$ cat config.mk
export PLATFORM = asap7
export DESIGN_NAME = pc_sequencer
export DESIGN_NICKNAME = d
export VERILOG_FILES = /design/src/rtl/pc_seq_pkg.sv /design/src/rtl/pc_sequencer_ret_stack.sv /design/src/rtl/pc_sequencer.sv
export SDC_FILE = /design/constraint.sdc
export NUM_CORES = 1
export LEC_CHECK = 0
export ABC_AREA = 1
export BUFFER_PORTS_ARGS = -buffer_cell BUFx2_ASAP7_75t_R
export CORE_MARGIN = 1
export CORE_UTILIZATION = 40
export CORNER = BC
export CTS_BUF_LIST = BUFx16f_ASAP7_75t_R
export DETAILED_ROUTE_END_ITERATION = 12
export HOLD_SLACK_MARGIN = 10.0
export PLACE_DENSITY_LB_ADDON = 0.1
export RECOVER_POWER = 50
export SLEW_MARGIN = 20
export SYNTH_ARGS = -nofsm -noshare
export SYNTH_HDL_FRONTEND = slang
export SYNTH_SLANG_ARGS = --single-unit
$ cat constraint.sdc
# times in ps, capacitances in fF
create_clock -name clk -period 180 [get_ports clk]
set_input_delay 18 -clock clk [delete_from_list [all_inputs] [get_ports clk]]
set_output_delay 18 -clock clk [all_outputs]
set_load 1 [all_outputs]
$ cat src/rtl/pc_seq_pkg.sv
// Shared op codes and types for the program-counter sequencer.
// Imported by pc_sequencer and its return stack.
package pc_seq_pkg;

  typedef logic [2:0] pc_op_t;

  localparam pc_op_t OP_NEXT    = 3'd0;
  localparam pc_op_t OP_JUMP    = 3'd1;
  localparam pc_op_t OP_BRANCH  = 3'd2;
  localparam pc_op_t OP_CALL    = 3'd3;
  localparam pc_op_t OP_RET     = 3'd4;
  localparam pc_op_t OP_RECOUNT = 3'd5;
  localparam pc_op_t OP_HOLD    = 3'd6;

  function automatic int unsigned depth_w(input int unsigned n);
    return $clog2(n + 1);
  endfunction

endpackage

$ cat src/rtl/pc_sequencer_ret_stack.sv
// LIFO of return addresses; it only counts and stores, and
// leaves overflow/underflow policy to the sequencer.
module ret_stack
  import pc_seq_pkg::*;
#(
  parameter int unsigned DEPTH = 4,
  parameter int unsigned W     = 8,
  parameter int unsigned DW    = depth_w(DEPTH)
) (
  input  logic          clk,
  input  logic          reset,
  input  logic          clr,
  input  logic          push,
  input  logic          pop,
  input  logic [W-1:0]  push_data,
  output logic [W-1:0]  top,
  output logic [DW-1:0] depth,
  output logic          full,
  output logic          empty
);

  localparam int unsigned IW = (DEPTH > 1) ? $clog2(DEPTH) : 1;

  logic [W-1:0]  r_mem [DEPTH];
  logic [DW-1:0] r_depth;
  logic [DW-1:0] w_depth_m1;
  logic [IW-1:0] w_wr_idx;
  logic [IW-1:0] w_rd_idx;

  assign w_depth_m1 = r_depth - DW'(1);
  assign w_wr_idx   = r_depth[IW-1:0];
  assign w_rd_idx   = w_depth_m1[IW-1:0];

  always_ff @(posedge clk or posedge reset) begin
    if (reset) begin
      r_depth <= '0;
    end else if (clr) begin
      r_depth <= '0;
    end else if (push) begin
      r_depth <= r_depth + DW'(1);
    end else if (pop) begin
      r_depth <= w_depth_m1;
    end
  end

  // Contents need no reset: depth alone says what is valid.
  always_ff @(posedge clk) begin
    if (push && !clr) begin
      r_mem[w_wr_idx] <= push_data;
    end
  end

  assign top   = r_mem[w_rd_idx];
  assign depth = r_depth;
  assign full  = (r_depth == DW'(DEPTH));
  assign empty = (r_depth == '0);

endmodule

$ cat src/rtl/pc_sequencer.sv
// Program counter with return-address stack and sticky misuse flag.
// Define PC_SEQ_TRACE_EN to add last_src/last_vld transfer tracing.
module pc_sequencer
  import pc_seq_pkg::*;
#(
  parameter int unsigned ADDR_W      = 8,
  parameter int unsigned STACK_DEPTH = 4,
  parameter logic [ADDR_W-1:0] RESET_VEC = '0,
  parameter int unsigned DW = depth_w(STACK_DEPTH)
) (
  input  logic              clk,
  input  logic              reset,
  input  logic              en,
  input  pc_op_t            op,
  input  logic [ADDR_W-1:0] target,
  input  logic [ADDR_W-1:0] offset,
  input  logic              cond,
  output logic [ADDR_W-1:0] pc,
  output logic [DW-1:0]     depth,
  output logic              stack_full,
  output logic              stack_empty,
  output logic              err
`ifdef PC_SEQ_TRACE_EN
  ,
  output logic [ADDR_W-1:0] last_src,
  output logic              last_vld
`endif
);

  logic [ADDR_W-1:0] r_pc;
  logic              r_err;

  logic [ADDR_W-1:0] w_pc_nxt;
  logic [ADDR_W-1:0] w_pc_inc;
  logic [ADDR_W-1:0] w_top;
  logic              w_push;
  logic              w_pop;
  logic              w_err_set;
  logic              w_xfer;
  logic              w_recount;
  logic              w_full;
  logic              w_empty;

  assign w_pc_inc = r_pc + ADDR_W'(1);

  always_comb begin
    w_pc_nxt  = r_pc;
    w_push    = 1'b0;
    w_pop     = 1'b0;
    w_err_set = 1'b0;
    w_xfer    = 1'b0;
    w_recount = 1'b0;
    if (en) begin
      unique case (op)
        OP_NEXT: begin
          w_pc_nxt = w_pc_inc;
        end
        OP_JUMP: begin
          w_pc_nxt = target;
          w_xfer   = 1'b1;
        end
        OP_BRANCH: begin
          if (cond) begin
            w_pc_nxt = r_pc + offset;
            w_xfer   = 1'b1;
          end else begin
            w_pc_nxt = w_pc_inc;
          end
        end
        OP_CALL: begin
          // A call into a full stack is dropped, not taken.
          if (w_full) begin
            w_err_set = 1'b1;
          end else begin
            w_push   = 1'b1;
            w_pc_nxt = target;
            w_xfer   = 1'b1;
          end
        end
        OP_RET: begin
          if (w_empty) begin
            w_err_set = 1'b1;
          end else begin
            w_pop    = 1'b1;
            w_pc_nxt = w_top;
            w_xfer   = 1'b1;
          end
        end
        OP_RECOUNT: begin
          w_recount = 1'b1;
          w_pc_nxt  = RESET_VEC;
        end
        default: begin
          w_pc_nxt = r_pc;
        end
      endcase
    end
  end

  always_ff @(posedge clk or posedge reset) begin
    if (reset) begin
      r_pc  <= RESET_VEC;
      r_err <= 1'b0;
    end else begin
      r_pc <= w_pc_nxt;
      if (w_recount) begin
        r_err <= 1'b0;
      end else if (w_err_set) begin
        r_err <= 1'b1;
      end
    end
  end

  ret_stack #(
    .DEPTH (STACK_DEPTH),
    .W     (ADDR_W),
    .DW    (DW)
  ) u_stack (
    .clk       (clk),
    .reset     (reset),
    .clr       (w_recount),
    .push      (w_push),
    .pop       (w_pop),
    .push_data (w_pc_inc),
    .top       (w_top),
    .depth     (depth),
    .full      (w_full),
    .empty     (w_empty)
  );

  assign pc          = r_pc;
  assign err         = r_err;
  assign stack_full  = w_full;
  assign stack_empty = w_empty;

`ifdef PC_SEQ_TRACE_EN
  logic [ADDR_W-1:0] r_last_src;
  logic              r_last_vld;

  always_ff @(posedge clk or posedge reset) begin
    if (reset) begin
      r_last_src <= '0;
      r_last_vld <= 1'b0;
    end else if (w_recount) begin
      r_last_src <= '0;
      r_last_vld <= 1'b0;
    end else if (w_xfer) begin
      r_last_src <= r_pc;
      r_last_vld <= 1'b1;
    end
  end

  assign last_src = r_last_src;
  assign last_vld = r_last_vld;
`endif

endmodule

Yosys cells after proc, flatten, opt, wreduce, memory -nomap -nowiden

Memories as Yosys holds them, arrays and structs flattened.
Cells that the tools add are included.

Shifts and indexed selects: 0
Bitwise operators: 0
$mul: 0
Equality and inequality tests: 8
Reduce and logical (&&, ||, !) cells: 8
Muxes and demuxes: 23
Magnitude comparators: 0
$add $sub $neg: 4
Div/mod/pow operators: 0

Operator list:

| kind                                                               | count |
|---|---|
| 8-bit one-hot mux with 6 select lines                              | 1 |
| 8-bit two-way mux                                                  | 3 |
| 1-bit two-way mux                                                  | 15 |
| 3-bit == test, second input constant                               | 3 |
| 3-bit two-way mux                                                  | 3 |
| 8-bit by 1-bit adder with 8-bit output, second input constant      | 1 |
| 8-bit adder                                                        | 1 |
| 3-bit by 2-bit == test with 1-bit output, second input constant    | 2 |
| 3-bit logical NOT                                                  | 2 |
| 6-bit nonzero test                                                 | 1 |
| 2-bit != test, second input constant                               | 2 |
| 4-bit AND reduction                                                | 1 |
| 3-bit by 1-bit adder with 3-bit output, second input constant      | 1 |
| 3-bit by 1-bit == test with 1-bit output, second input constant    | 1 |
| 3-bit nonzero test                                                 | 1 |
| 3-bit by 1-bit subtractor with 3-bit output, second input constant | 1 |
| 1-bit one-hot mux with 2 select lines                              | 1 |
| 2-bit nonzero test                                                 | 1 |
| 1-bit logical AND                                                  | 1 |
| 1-bit logical NOT                                                  | 1 |

Logic and storage cells: 47
Memories: 1
Memory bits (writable): 32
Bits in read-only memories: 0
Register bits: 12
Latch bits: 0

Memories:

| memory        | words | bits a word | rd ports | clocked after Yosys merged registers in | write ports | RTL line                     | text |
|---|---|---|---|---|---|---|---|
| u_stack.r_mem | 4     | 8           | 1        | 0                                       | 1           | pc_sequencer_ret_stack.sv:24 | `logic [W-1:0] r_mem [DEPTH];` |

Logic depth before layout (Yosys ltp)

Gate-level depths: netlist (run 1).

Word-level depth: 7
Mapped depth: 10
Gate-level depth less buffers: 10

Modules after synthesis

A second synthesis (run 1) with hierarchy kept.

Cells, all modules: 376
Area total of the unflattened synthesis: 44.965 um2

Modules (own cells, without submodules):

| module       | times used | cells each | area each (um2) |
|---|---|---|---|
| ret_stack    | 1          | 204        | 24.932 |
| pc_sequencer | 1          | 172        | 20.033 |

Worst setup path before layout (run 1)

Ideal clock, no wire load.

Path type: reg-to-reg
Start point: reg r_pc[1], in the netlist pc[1]
End point: reg r_pc[2], in the netlist pc[2]
Path slack: -17.5 ps
Path buffers: 0
Setup time: 15.4 ps
Arrival time: 182.1 ps
Data required time: 164.6 ps
Cell stages (with the launch flop): 9
Cell sequence: DFFASRHQNx1 > INVx1 > FAx1 > INVx1 > AO21x1 > AO21x1 > AND2x2 > OAI21x1 > AOI22x1

Cells in the longest elaborated chain, start to end: 3
Elaborated cells on any way between the ends: 4

RTL lines:

| what                                                                         | RTL line                               | text |
|---|---|---|
| start: declaration                                                           | pc_sequencer.sv:30                     | `logic [ADDR_W-1:0] r_pc;` |
| start signal: assignment                                                     | pc_sequencer.sv:105                    | `r_pc <= w_pc_nxt;` |
| 8-bit by 1-bit adder with 8-bit output / 8-bit adder (equally long branches) | pc_sequencer.sv:44, pc_sequencer.sv:64 |  |
| 8-bit two-way mux                                                            | pc_sequencer.sv:63                     | `if (cond) begin` |
| 8-bit one-hot mux with 6 select lines (*)                                    | pc_sequencer.sv:54                     | `unique case (op)` |

Every way passes the cells marked *; elsewhere a longest branch is shown, timed or not.
A chain may end at the register's enable or synchronous reset.

Worst setup path after layout (run 1)

Start point: reg r_pc[1], in the netlist pc[1]
End point: mem u_stack.r_mem[3][5]

Cells in the longest elaborated chain, start to end: 1

RTL lines:

| what                                   | RTL line                     | text |
|---|---|---|
| 8-bit by 1-bit adder with 8-bit output | pc_sequencer.sv:44           | `assign w_pc_inc = r_pc + ADDR_W'(1);` |
| end: declaration                       | pc_sequencer_ret_stack.sv:24 |  |

No other way between the ends.

==> reports/results.ini, run 1 <==
[drt]
drc = 0
drtAntennaViolNets = 0
vias = 3410
route.detailed.vias_per_inst = 6.08
m4_length_um = 47
first_iter_violations = 28
routed-wl-m3_um = 489
per_cell_routed_wire_length_um = 1.70
detail_route.wirelength_um = 955
wirelength_m2_um = 399
drt_pass1_iterations = 3

[final_layout]
share_of_post_route_cells_with_drive_strength_above_1_pct = 37.9
final_net_count = 508
post-route-util_pct = 53.8
area_delta_synth_final_pct = 30.3
antennaDiodeCount = 0
filler_cell_count = 635

[global_route]
globalRouteTotalUtil_pct = 7.57
pin_count_of_the_biggest_net_entering_global_routing = 16
grt_pass1_vias = 3238
globalRouteOverflowTotal = 0
first_pass_grt_wire_length_um = 1500

[die]
design.die.area_sq_um = 157
die-width_um = 12.5
num_io_pins = 37
core-area_sq_um = 107
die_h_um = 12.5
rows = 38
initial_utilization_pct = 41.3

[critical_path]
critPathRequiredTime_ps = 207
endpoint_kind = register
worst-path-max-fanout = 4
crit_top_cell = NOR2x1
crit_path_kind = register to register
cp-start-kind = register
critical-path-max-stage-delay_ps = 49
cp_num_buf_inv = 1
cp_data_arrival_time_ps = 216
worstPathCellList = NOR2x1 -> NAND3x1 -> NOR2x1 -> XOR2x2 -> BUFx6f -> NOR2x1 -> AO21x1
critPathSlowestCell = DFFASRHQNx1
path_delay_family = simple AND/OR/NAND/NOR gates

[power_and_ir_drop]
peak_ir_drop_on_the_vdd_network_uv = 12800
total_power_divided_by_cell_area_nw_per_um2 = 44700
p_leak_nw = 35.7
p_total_mw = 2.58
p_int_mw = 1.64
power.share.clock_pct = 15.8
p_comb_share_pct = 54.9
power_switching_share_pct = 36.5
seqPwrFrac_pct = 29.3
switchingPower_mw = 0.942

[timing]
worst_margin_pin_slew_ps = 82.6
finalWorstSetupSlack_ps = -8.97
hold_slack_ps = 15.6
period_minus_ws_final_ps = 189
maxSlewHeadroom_pct = 74.2
skew_ps = 2.65
final.period_utilization_pct = 105
hold_viol_final = 0
achievable-frequency_mhz = 5290
grt_setup_unrepaired = true
finalSetupViolations = 14
finalMaxSlewViolations = 0

[clock_tree]
path_clk_slew_ps = 9
ctsRootBufferMaster = BUFx16f
cts_tree = done
insertion_delay_ps = 32
ctsHtreeMaxLevel = 2
numCtsBuffers = 5
max-clock-path-buffers = 2
cts_num_sinks = 44

[synthesis]
netlist_area_sq_um = 44.3
ys_seq_elements = 44
synth.lib_cells_used.distinct = 35
post_synth_inst_count = 372
synth-seq-area-share_pct = 31.3
avgSynthCellArea_sq_um = 0.119
yosysWarnings = 1

[placement]
placement.setup.worst_slack_ps = -9.24
detailed_place_hpwl_um = 736
final_weighted_congestion_in_routability_driven_placement = 0.541
port_buffers = 36

[status]
violations = setup timing
run_status = finished with violations

[run]
max_cap_viol_count = 0

[min_path]
worst_hold_path_type = input pin to asynchronous set/reset pin

power by group through the flow:
stage	registers, mW	logic (mW)	clock network [mW]
floorplan	0.768	0.979	0
global placement	0.773	1.29	0
detailed placement	0.774	1.30	0
CTS	0.760	1.37	0.413
global route	0.765	1.48	0.423
finish	0.757	1.42	0.408
repair_timing:
item,4_1_cts,5_1_grt
setup buffers,6,7
hold buffers,1,0
endpoints found under the hold margin,12,0
resized for setup,7,7
setup endpoints to repair,13,21
pin swaps,16,26
gates cloned,1,1
synthesized netlist by cell type (all sizes together):
library cell / instances / area share (%)
INV: 72 / 7.6
AO21: 49 / 9.7
NOR2: 37 / 7.7
DFFHQN: 32 / 21
NAND2: 29 / 6.4
OAI21: 21 / 5.5
AND3: 20 / 4.2
AO22: 15 / 4.4
AND2: 14 / 2.9
AOI21: 14 / 3.7
BUF: 14 / 3.1
DFFASRHQN: 12 / 10
AOI22: 8 / 2.6
OA21: 7 / 1.6
XNOR2: 6 / 2.2
XOR2: 6 / 2.2
AND4: 3 / 0.69
NAND3: 3 / 1.1
AOI211: 2 / 0.79
NOR3: 2 / 0.72
AO221: 1 / 0.33
FA: 1 / 0.46
OA211: 1 / 0.26
OR2: 1 / 0.20
OR4: 1 / 0.23
TIEHI: 1 / 0.099
registers in the layout (all words and copies together) (netlist names):
| name | cells |
|---|---|
| u_stack.r_mem | 32 |
| pc | 8 |
| err | 1 |
| u_stack.depth | 3 |
routing by layer:
| layer | track usage, % | share of wire [%] | vias to the layer above |
|---|---|---|---|
| M5 | 1.43 | 2.0 | 0 |
| M1 | - | - | 1418 |
| M7 | 0 | 0 | - |
| M3 | 16.4 | 51 | 101 |
| M6 | 0 | 0 | 0 |
| M2 | 17.0 | 42 | 1867 |
| M4 | 1.77 | 4.9 | 24 |
final timing paths:
kind	start	endpoint	slack [ps]	cells past startpoint
worst min register to register	u_stack.r_mem[1][0]$_DFFE_PP_	u_stack.r_mem[1][0]$_DFFE_PP_	45	2
worst min-delay path	reset	u_stack.depth[0]$_DFFE_PP0P_	16	3
worst max register to register	pc[1]$_DFFE_PP0P_	u_stack.r_mem[3][5]$_DFFE_PP_	-9	7
worst max-delay path	pc[1]$_DFFE_PP0P_	u_stack.r_mem[3][5]$_DFFE_PP_	-9	7
max in group asynchronous	reset	pc[3]$_DFFE_PP0P_	148	3
min in group clk	target[1]	pc[1]$_DFFE_PP0P_	17	4
worst reg2reg max path, stage delays in order, from the launching register on:
cell	delay (ps)
DFFASRHQNx1	49
NOR2x1	16
NAND3x1	26
NOR2x1	20
XOR2x2	32
BUFx6f	16
NOR2x1	9
AO21x1	17
layout by cell type, fill, tap and decap left out, types with 5 or more instances in the layout:
| master | instances |
|---|---|
| AND2x2 | 9 |
| NOR2x1 | 30 |
| OA21x2 | 7 |
| OAI21x1 | 21 |
| BUFx16f | 5 |
| AO21x1 | 48 |
| DFFASRHQNx1 | 12 |
| AND3x1 | 18 |
| AOI22x1 | 8 |
| INVx1 | 58 |
| NOR2x2 | 8 |
| TIEHIx1 | 12 |
| BUFx6f | 11 |
| AND2x4 | 5 |
| BUFx3 | 58 |
| AOI21x1 | 14 |
| DFFHQNx1 | 32 |
| BUFx2 | 38 |
| XOR2x2 | 6 |
| INVx2 | 14 |
| AO22x1 | 13 |
| NAND2x2 | 7 |
| XNOR2x2 | 6 |
| NAND2x1 | 22 |
final cells by class:
cell class / instances / area (sq um) / share of cell area, %
clock inverters: 3 / 0.160 / 0.278
well taps: 76 / 2.22 / 3.84
tie cells: 12 / 0.525 / 0.908
repair buffers: 107 / 9.45 / 16.4
multi-input cells: 242 / 26.5 / 45.9
inverters: 72 / 3.41 / 5.90
clock buffers: 5 / 1.60 / 2.78
flip-flops and latches: 44 / 13.9 / 24.0
through the flow:
step	setup TNS (ps)	instances	instance area (sq um)
floorplan	-43.4	383	45.2
global placement	-58.2	537	53.9
detailed placement	-84.9	537	53.9
CTS	-33.4	553	56.7
global route	-188	561	57.8
finish	-80.5	561	57.8
kinds of logic (layout without fill, tap and decap cells):
kind of cell	count (synthesis)	after routing	share of synthesized area (%)
AOI/OAI and AO/OA	118	118	29.0
adders and majority gates	1	1	0.460
and+or+nand+nor	110	111	24.1
DFF	44	44	31.3
other	1	12	0.0987
buffers and inverters	86	187	10.7
xor gates and xnor gates	12	12	4.34
Power figures use the tool's default switching activity.
==> run 2, diff against run 1 <==
--- a/config.mk
+++ b/config.mk
@@ -6,12 +6,12 @@
 export NUM_CORES = 1
 export LEC_CHECK = 0
 export ABC_AREA = 1
-export BUFFER_PORTS_ARGS = -buffer_cell BUFx2_ASAP7_75t_R
 export CORE_MARGIN = 1
 export CORE_UTILIZATION = 40
 export CORNER = BC
 export CTS_BUF_LIST = BUFx16f_ASAP7_75t_R
 export DETAILED_ROUTE_END_ITERATION = 12
+export DONT_BUFFER_PORTS = 1
 export HOLD_SLACK_MARGIN = 10.0
 export PLACE_DENSITY_LB_ADDON = 0.1
 export RECOVER_POWER = 50
==> run 2 against run 1 <==
The flow still finishes with violations (setup timing); worst hold slack lost 4.3 ps; count of clock-buffer cells in the layout is the same; routed wire length shrank 2.1%; critical path depth is the same; via count shrank 4.8%; critical endpoint is now u_stack.r_mem[0][6]$_DFFE_PP_; core utilization shrank 2.7 points; non-clock buffer count shrank 32; design area shrank 5.0%; clock power shrank 1%; register-to-register slack lost 2 ps; combinational power shrank 6%.
==> reports/results.ini, run 2 (synthesis gave the netlist of run 1 again) <==
[status]
run_status = finished with violations  ; unchanged
violations = setup timing  ; unchanged

[run]
max_cap_viol_count = 0  ; unchanged

[critical_path]
critPathSlowestCell = DFFASRHQNx1  ; unchanged
critPathRequiredTime_ps = 208  ; was 207 ps
crit_top_cell = NOR2x1  ; unchanged
critical-path-max-stage-delay_ps = 48  ; was 49 ps
worst-path-max-fanout = 4  ; unchanged
endpoint_kind = register  ; unchanged
r2r.worst_path.cells = 7  ; unchanged
ff2ff_setup_slack_ps = -11  ; was -9 ps
cp_data_arrival_time_ps = 220  ; was 216 ps
crit_path_kind = register to register  ; unchanged
worstPathCellList = NOR2x1 -> NAND3x1 -> NOR3x1 -> XOR2x2 -> BUFx6f -> NOR2x1 -> AO21x1  ; was NOR2x1 -> NAND3x1 -> NOR2x1 -> XOR2x2 -> BUFx6f -> NOR2x1 -> AO21x1
cp-start-kind = register  ; unchanged

[final_layout]
top_register = u_stack.r_mem  ; unchanged
antennaDiodeCount = 0  ; unchanged
layout.cells.most_common_list = 59 x BUFx3, 58 x INVx1, 48 x AO21x1, 32 x DFFHQNx1, 30 x NOR2x1  ; was 58 x INVx1, 58 x BUFx3, 48 x AO21x1, 38 x BUFx2, 32 x DFFHQNx1
layout.cells.most_common = BUFx3
area_delta_synth_final_pct = 23.8  ; was 30.3%
share_of_post_route_cells_with_drive_strength_above_1_pct = 33.4  ; was 37.9%
final_net_count = 475  ; was 508
largest_reg_flops = 32  ; unchanged
post-route-util_pct = 51.1  ; was 53.8%

[drt]
per_cell_routed_wire_length_um = 1.77  ; was 1.70 um
drt_pass1_iterations = 3  ; unchanged
route.detailed.vias_per_inst = 6.15  ; was 6.08
drc = 0  ; unchanged
first_iter_violations = 18  ; was 28
vias = 3248  ; was 3410
routed-wl-m3_um = 465  ; was 489 um
drtAntennaViolNets = 0  ; unchanged
m4_length_um = 57  ; was 47 um
wirelength_m2_um = 375  ; was 399 um
detail_route.wirelength_um = 935  ; was 955 um

[clock_tree]
max-clock-path-buffers = 2  ; unchanged
ctsRootBufferMaster = BUFx16f  ; unchanged
numCtsBuffers = 5  ; unchanged
ctsHtreeMaxLevel = 2  ; unchanged
cts_num_sinks = 44  ; unchanged
cts_tree = done  ; unchanged
path_clk_slew_ps = 9  ; about the same
insertion_delay_ps = 32  ; about the same

[global_route]
globalRouteTotalUtil_pct = 7.64  ; was 7.57%
first_pass_grt_wire_length_um = 1490  ; was 1500 um
grt.busiest_layer = M2  ; unchanged
globalRoutem3Util_pct = 16.1  ; was 16.4%
m2_usage_in_global_routing_pct = 16.4  ; was 17.0%
grt_pass1_vias = 3195  ; was 3238
use_m4_pct = 2.19  ; was 1.77%
pin_count_of_the_biggest_net_entering_global_routing = 16  ; unchanged
globalRouteOverflowTotal = 0  ; unchanged

[timing]
hold_viol_final = 0  ; unchanged
final.period_utilization_pct = 106  ; was 105%
hold_slack_ps = 11.4  ; was 15.6 ps
finalMaxSlewViolations = 0  ; unchanged
finalSetupViolations = 17  ; was 14
worst_margin_pin_slew_ps = 64.8  ; was 82.6 ps
maxSlewHeadroom_pct = 79.7  ; was 74.2%
finalWorstSetupSlack_ps = -11.5  ; was -8.97 ps
grt_setup_unrepaired = true  ; unchanged
achievable-frequency_mhz = 5220  ; was 5290 MHz
skew_ps = 2.00  ; was 2.65 ps
period_minus_ws_final_ps = 191  ; was 189 ps

[die]
core-area_sq_um = 107  ; unchanged
die-width_um = 12.5  ; unchanged
rows = 38  ; unchanged
design.die.area_sq_um = 157  ; unchanged
initial_utilization_pct = 41.3  ; unchanged
num_io_pins = 37  ; unchanged
die_h_um = 12.5  ; unchanged

[power_and_ir_drop]
total_power_divided_by_cell_area_nw_per_um2 = 45500  ; was 44700 nW/um^2
peak_ir_drop_on_the_vdd_network_uv = 11400  ; was 12800 uV
p_leak_nw = 33.2  ; was 35.7 nW

[placement]
final_weighted_congestion_in_routability_driven_placement = 0.538  ; was 0.541
port_buffers = 0  ; was 36
detailed_place_hpwl_um = 741  ; was 736 um

[min_path]
worst_hold_path_type = input pin to register  ; was input pin to asynchronous set/reset pin
whs_path_depth = 3

==> run 2: worst paths after layout <==
check                                              start                       endpoint
hold reg to reg            u_stack.r_mem[3][2]$_DFFE_PP_  u_stack.r_mem[3][2]$_DFFE_PP_
hold / removal                                      cond              pc[1]$_DFFE_PP0P_
max in group asynchronous                          reset              pc[3]$_DFFE_PP0P_
min in group asynchronous                          reset                err$_DFFE_PP0P_
setup / recovery                       pc[1]$_DFFE_PP0P_  u_stack.r_mem[0][6]$_DFFE_PP_
setup reg to reg                       pc[1]$_DFFE_PP0P_  u_stack.r_mem[0][6]$_DFFE_PP_
==> run 2: power breakdown <==
group | total (mW) | switching [mW] | internal, mW
sequential | 0.757 | 0.0935 | 0.664
clock | 0.404 | 0.147 | 0.257
combinational | 1.33 | 0.668 | 0.666
==> run 2: layer usage <==
layer | vias to the layer above | share of wire, %
M1 | 1351 | -
M2 | 1764 | 40
M3 | 101 | 50
M4 | 32 | 6.1
M5 | 0 | 3.9
M6 | 0 | 0
M7 | - | 0
==> run 2: worst max-delay path: cells and delay by family (launching register included) <==
family,cells,cell delay (ps)
AOI/OAI and AO/OA,1,17
xor gates and xnor gates,1,32
buffers and inverters,1,16
DFF,1,48
and+or+nand+nor,4,71
==> run 2: stage by stage <==
stage	setup slack, ps	setup TNS (ps)	std cells	power, mW	cell area (sq um)
after floorplan	-8.87	-43.4	383	1.75	45.2
after global placement	-7.01	-65.9	504	2.03	51.2
after detailed placement	-9.45	-87.9	504	2.03	51.2
after CTS	-9.26	-49.7	523	2.46	54.0
after global routing	-16.2	-238	528	2.59	54.9
final	-11.5	-118	528	2.50	54.9
==> run 2: cell type report <==
cell class	instances	area, sq um
tie cells	12	0.525
clock inverters	3	0.146
repair buffers	75	6.66
multi-input cells	241	26.4
clock buffers	5	1.60
well taps	76	2.22
inverters	72	3.41
fillers	620	52.6
flip-flops and latches	44	13.9
==> run 2: repair_timing <==
action                                  CTS  global route
setup buffers                             1             5
pin swaps                                10            18
endpoints found under the hold margin    20             0
endpoints found under the setup margin   16            22
hold buffers                             10             0
gates resized for setup                   5             7
==> run 3, diff against run 2 <==
--- a/config.mk
+++ b/config.mk
@@ -9,7 +9,6 @@
 export CORE_MARGIN = 1
 export CORE_UTILIZATION = 40
 export CORNER = BC
-export CTS_BUF_LIST = BUFx16f_ASAP7_75t_R
 export DETAILED_ROUTE_END_ITERATION = 12
 export DONT_BUFFER_PORTS = 1
 export HOLD_SLACK_MARGIN = 10.0
==> constraint.sdc (replaced) <==
# times in ps, capacitances in fF
create_clock -name clk -period 175 [get_ports clk]
set_input_delay 17.5 -clock clk [delete_from_list [all_inputs] [get_ports clk]]
set_output_delay 17.5 -clock clk [all_outputs]
set_load 1 [all_outputs]
==> run 3 against run 2 <==
The flow finishes with violations (hold timing, setup timing); critical path depth stayed put; sequential share of layout area is 0.37 points lower; via count is 2.3% higher; final cell count is 2.8% higher; setup slack worse by 4.1 ps; worst hold slack worse by 34 ps; first-iteration DRC count grew to 2.5 times the previous value; power is 3.4% lower; register-to-register slack worse by 4 ps; core utilization is 0.76 points higher; non-clock buffer count is 13 higher; critical path type unchanged; largest power group unchanged.
==> reports/results.ini, run 3 (synthesis gave the netlist of run 1 again) <==
[clock_tree]
cts_tree = done  ; unchanged
ctsHtreeMaxLevel = 2  ; unchanged
numCtsBuffers = 5  ; unchanged
ctsRootBufferMaster = BUFx2  ; was BUFx16f
cts_num_sinks = 44  ; unchanged
insertion_delay_ps = 41  ; was 32 ps
cts_hold_repair.buffers = 13  ; was 10
path_clk_slew_ps = 29  ; was 9 ps
max-clock-path-buffers = 2  ; unchanged

[drt]
vias = 3324  ; was 3248
drt_pass1_iterations = 3  ; unchanged
detail_route.wirelength_um = 943  ; was 935 um
first_iter_violations = 45  ; was 18
route.detailed.vias_per_inst = 6.12  ; was 6.15
drtAntennaViolNets = 0  ; unchanged
drc = 0  ; unchanged
per_cell_routed_wire_length_um = 1.74  ; was 1.77 um

[power_and_ir_drop]
peak_ir_drop_on_the_vdd_network_uv = 11500  ; was 11400 uV
switchingPower_mw = 0.933  ; was 0.909 mW
seqPwrFrac_pct = 32.0  ; was 30.3%
power.share.clock_pct = 7.5  ; was 16.2%
p_comb_share_pct = 60.5  ; was 53.5%
power_switching_share_pct = 38.7  ; was 36.4%
p_leak_nw = 33.9  ; was 33.2 nW
p_int_mw = 1.48  ; was 1.59 mW
p_total_mw = 2.41  ; was 2.50 mW
total_power_divided_by_cell_area_nw_per_um2 = 43300  ; was 45500 nW/um^2

[critical_path]
cp_data_arrival_time_ps = 220  ; about the same
cp_num_buf_inv = 1  ; unchanged
endpoint_kind = register  ; unchanged
critPathSlowestCell = DFFASRHQNx1  ; unchanged
crit_path_kind = register to register  ; unchanged
critPathRequiredTime_ps = 204  ; was 208 ps
cp-start-kind = register  ; unchanged
path_delay_family = flip-flops  ; was simple AND/OR/NAND/NOR gates
worst-path-max-fanout = 3  ; was 4
worstPathCellList = NOR2x1 -> NAND3x1 -> BUFx3 -> XOR2x2 -> OAI21x1 -> AO21x1 -> AOI22x1  ; was NOR2x1 -> NAND3x1 -> NOR3x1 -> XOR2x2 -> BUFx6f -> NOR2x1 -> AO21x1
critical-path-max-stage-delay_ps = 55  ; was 48 ps

[timing]
hold_slack_ps = -23.1  ; was 11.4 ps
hold_viol_final = 6  ; was 0
period_minus_ws_final_ps = 191  ; about the same
finalWorstSetupSlack_ps = -15.6  ; was -11.5 ps
finalMaxSlewViolations = 0  ; unchanged
skew_ps = 4.16  ; was 2.00 ps
final.period_utilization_pct = 109  ; was 106%
worst_margin_pin_slew_ps = 66.7  ; was 64.8 ps
achievable-frequency_mhz = 5250  ; was 5220 MHz
finalSetupViolations = 26  ; was 17
maxSlewHeadroom_pct = 79.2  ; was 79.7%
grt_setup_unrepaired = true  ; unchanged

[global_route]
first_pass_grt_wire_length_um = 1510  ; was 1490 um
globalRouteTotalUtil_pct = 7.76  ; was 7.64%
globalRouteOverflowTotal = 0  ; unchanged
globalRoutem3Util_pct = 16.7  ; was 16.1%
use_m4_pct = 1.64  ; was 2.19%
m2_usage_in_global_routing_pct = 17.0  ; was 16.4%
grt.busiest_layer = M2  ; unchanged
grt_pass1_vias = 3171  ; was 3195
pin_count_of_the_biggest_net_entering_global_routing = 16  ; unchanged

[final_layout]
design_area_sq_um = 55.7  ; was 54.9 sq um
final_net_count = 490  ; was 475
top_register = u_stack.r_mem  ; unchanged
share_of_post_route_cells_with_drive_strength_above_1_pct = 35.8  ; was 33.4%
area_delta_synth_final_pct = 25.6  ; was 23.8%
largest_reg_flops = 32  ; unchanged
layout.cells.most_common_list = 57 x BUFx3, 55 x INVx1, 48 x AO21x1, 32 x DFFHQNx1, 31 x NOR2x1  ; was 59 x BUFx3, 58 x INVx1, 48 x AO21x1, 32 x DFFHQNx1, 30 x NOR2x1
layout.cells.most_common = BUFx3  ; unchanged
finish.cell_count_without_fillers = 543  ; was 528
antennaDiodeCount = 0  ; unchanged

[status]
run_status = finished with violations  ; unchanged
violations = hold timing, setup timing  ; was setup timing

[die]
num_io_pins = 37  ; unchanged
initial_utilization_pct = 41.3  ; unchanged
rows = 38  ; unchanged
design.die.area_sq_um = 157  ; unchanged
core-area_sq_um = 107  ; unchanged
die_h_um = 12.5  ; unchanged
die-width_um = 12.5  ; unchanged

[min_path]
worst_hold_path_type = input pin to register  ; unchanged

[placement]
dpl-instance-area_sq_um = 52.3  ; was 51.2 sq um
port_buffers = 0  ; unchanged
place.detailed.instances = 510  ; was 504
detailed_place_hpwl_um = 720  ; was 741 um
final_weighted_congestion_in_routability_driven_placement = 0.534  ; was 0.538

[run]
max_cap_viol_count = 0  ; unchanged

[run 3: what timing repair did]
item / CTS / global route
hold endpoints to repair: 23 / 6
setup buffers: 6 / 4
pin swaps: 27 / 9
resized for setup: 14 / 2
endpoints found under the setup margin: 27 / 37
gates cloned: 2 / 1
[run 3: worst paths after layout]
check	startpoint	end	slack, ps	depth (start not counted)
worst min-delay path	cond	pc[2]$_DFFE_PP0P_	-23	2
worst max-delay path	pc[1]$_DFFE_PP0P_	pc[4]$_DFFE_PP0P_	-16	7
min in group asynchronous	reset	pc[7]$_DFFE_PP0P_	14	5
worst min register to register	u_stack.r_mem[3][0]$_DFFE_PP_	u_stack.r_mem[3][0]$_DFFE_PP_	45	2
max in group asynchronous	reset	pc[3]$_DFFE_PP0P_	146	5
worst max register to register	pc[1]$_DFFE_PP0P_	pc[4]$_DFFE_PP0P_	-16	7
[run 3: final cells by class]
class / count / area, sq um
flip-flops and latches: 44 / 13.9
well taps: 76 / 2.22
fillers: 620 / 51.8
clock buffers: 8 / 0.583
tie cells: 12 / 0.525
repair buffers: 88 / 8.49
inverters: 72 / 3.46
multi-input cells: 243 / 26.6
[run 3: per-layer routing]
metal	wire, um	share of wire (%)
M2	382	41
M3	480	51
M4	48	5.1
M5	33	3.5
M6	0	0
M7	0	0
[run 3: stage by stage]
step                      TNS (ps)  worst slack, ps  utilization, %
final                         -178            -15.6            51.8
after floorplan               -121            -13.9               -
after global placement        -162            -13.3            48.6
after detailed placement      -183            -13.8            48.6
after global routing          -358            -21.4            51.8
after CTS                     -152            -16.1            51.3
[run 3: power by group through the flow]
stage | Combinational [mW] | Sequential, mW | Clock (mW)
floorplan | 1.01 | 0.789 | 0
global placement | 1.34 | 0.789 | 0
detailed placement | 1.34 | 0.790 | 0
CTS | 1.43 | 0.774 | 0.185
global route | 1.53 | 0.782 | 0.195
finish | 1.46 | 0.771 | 0.182
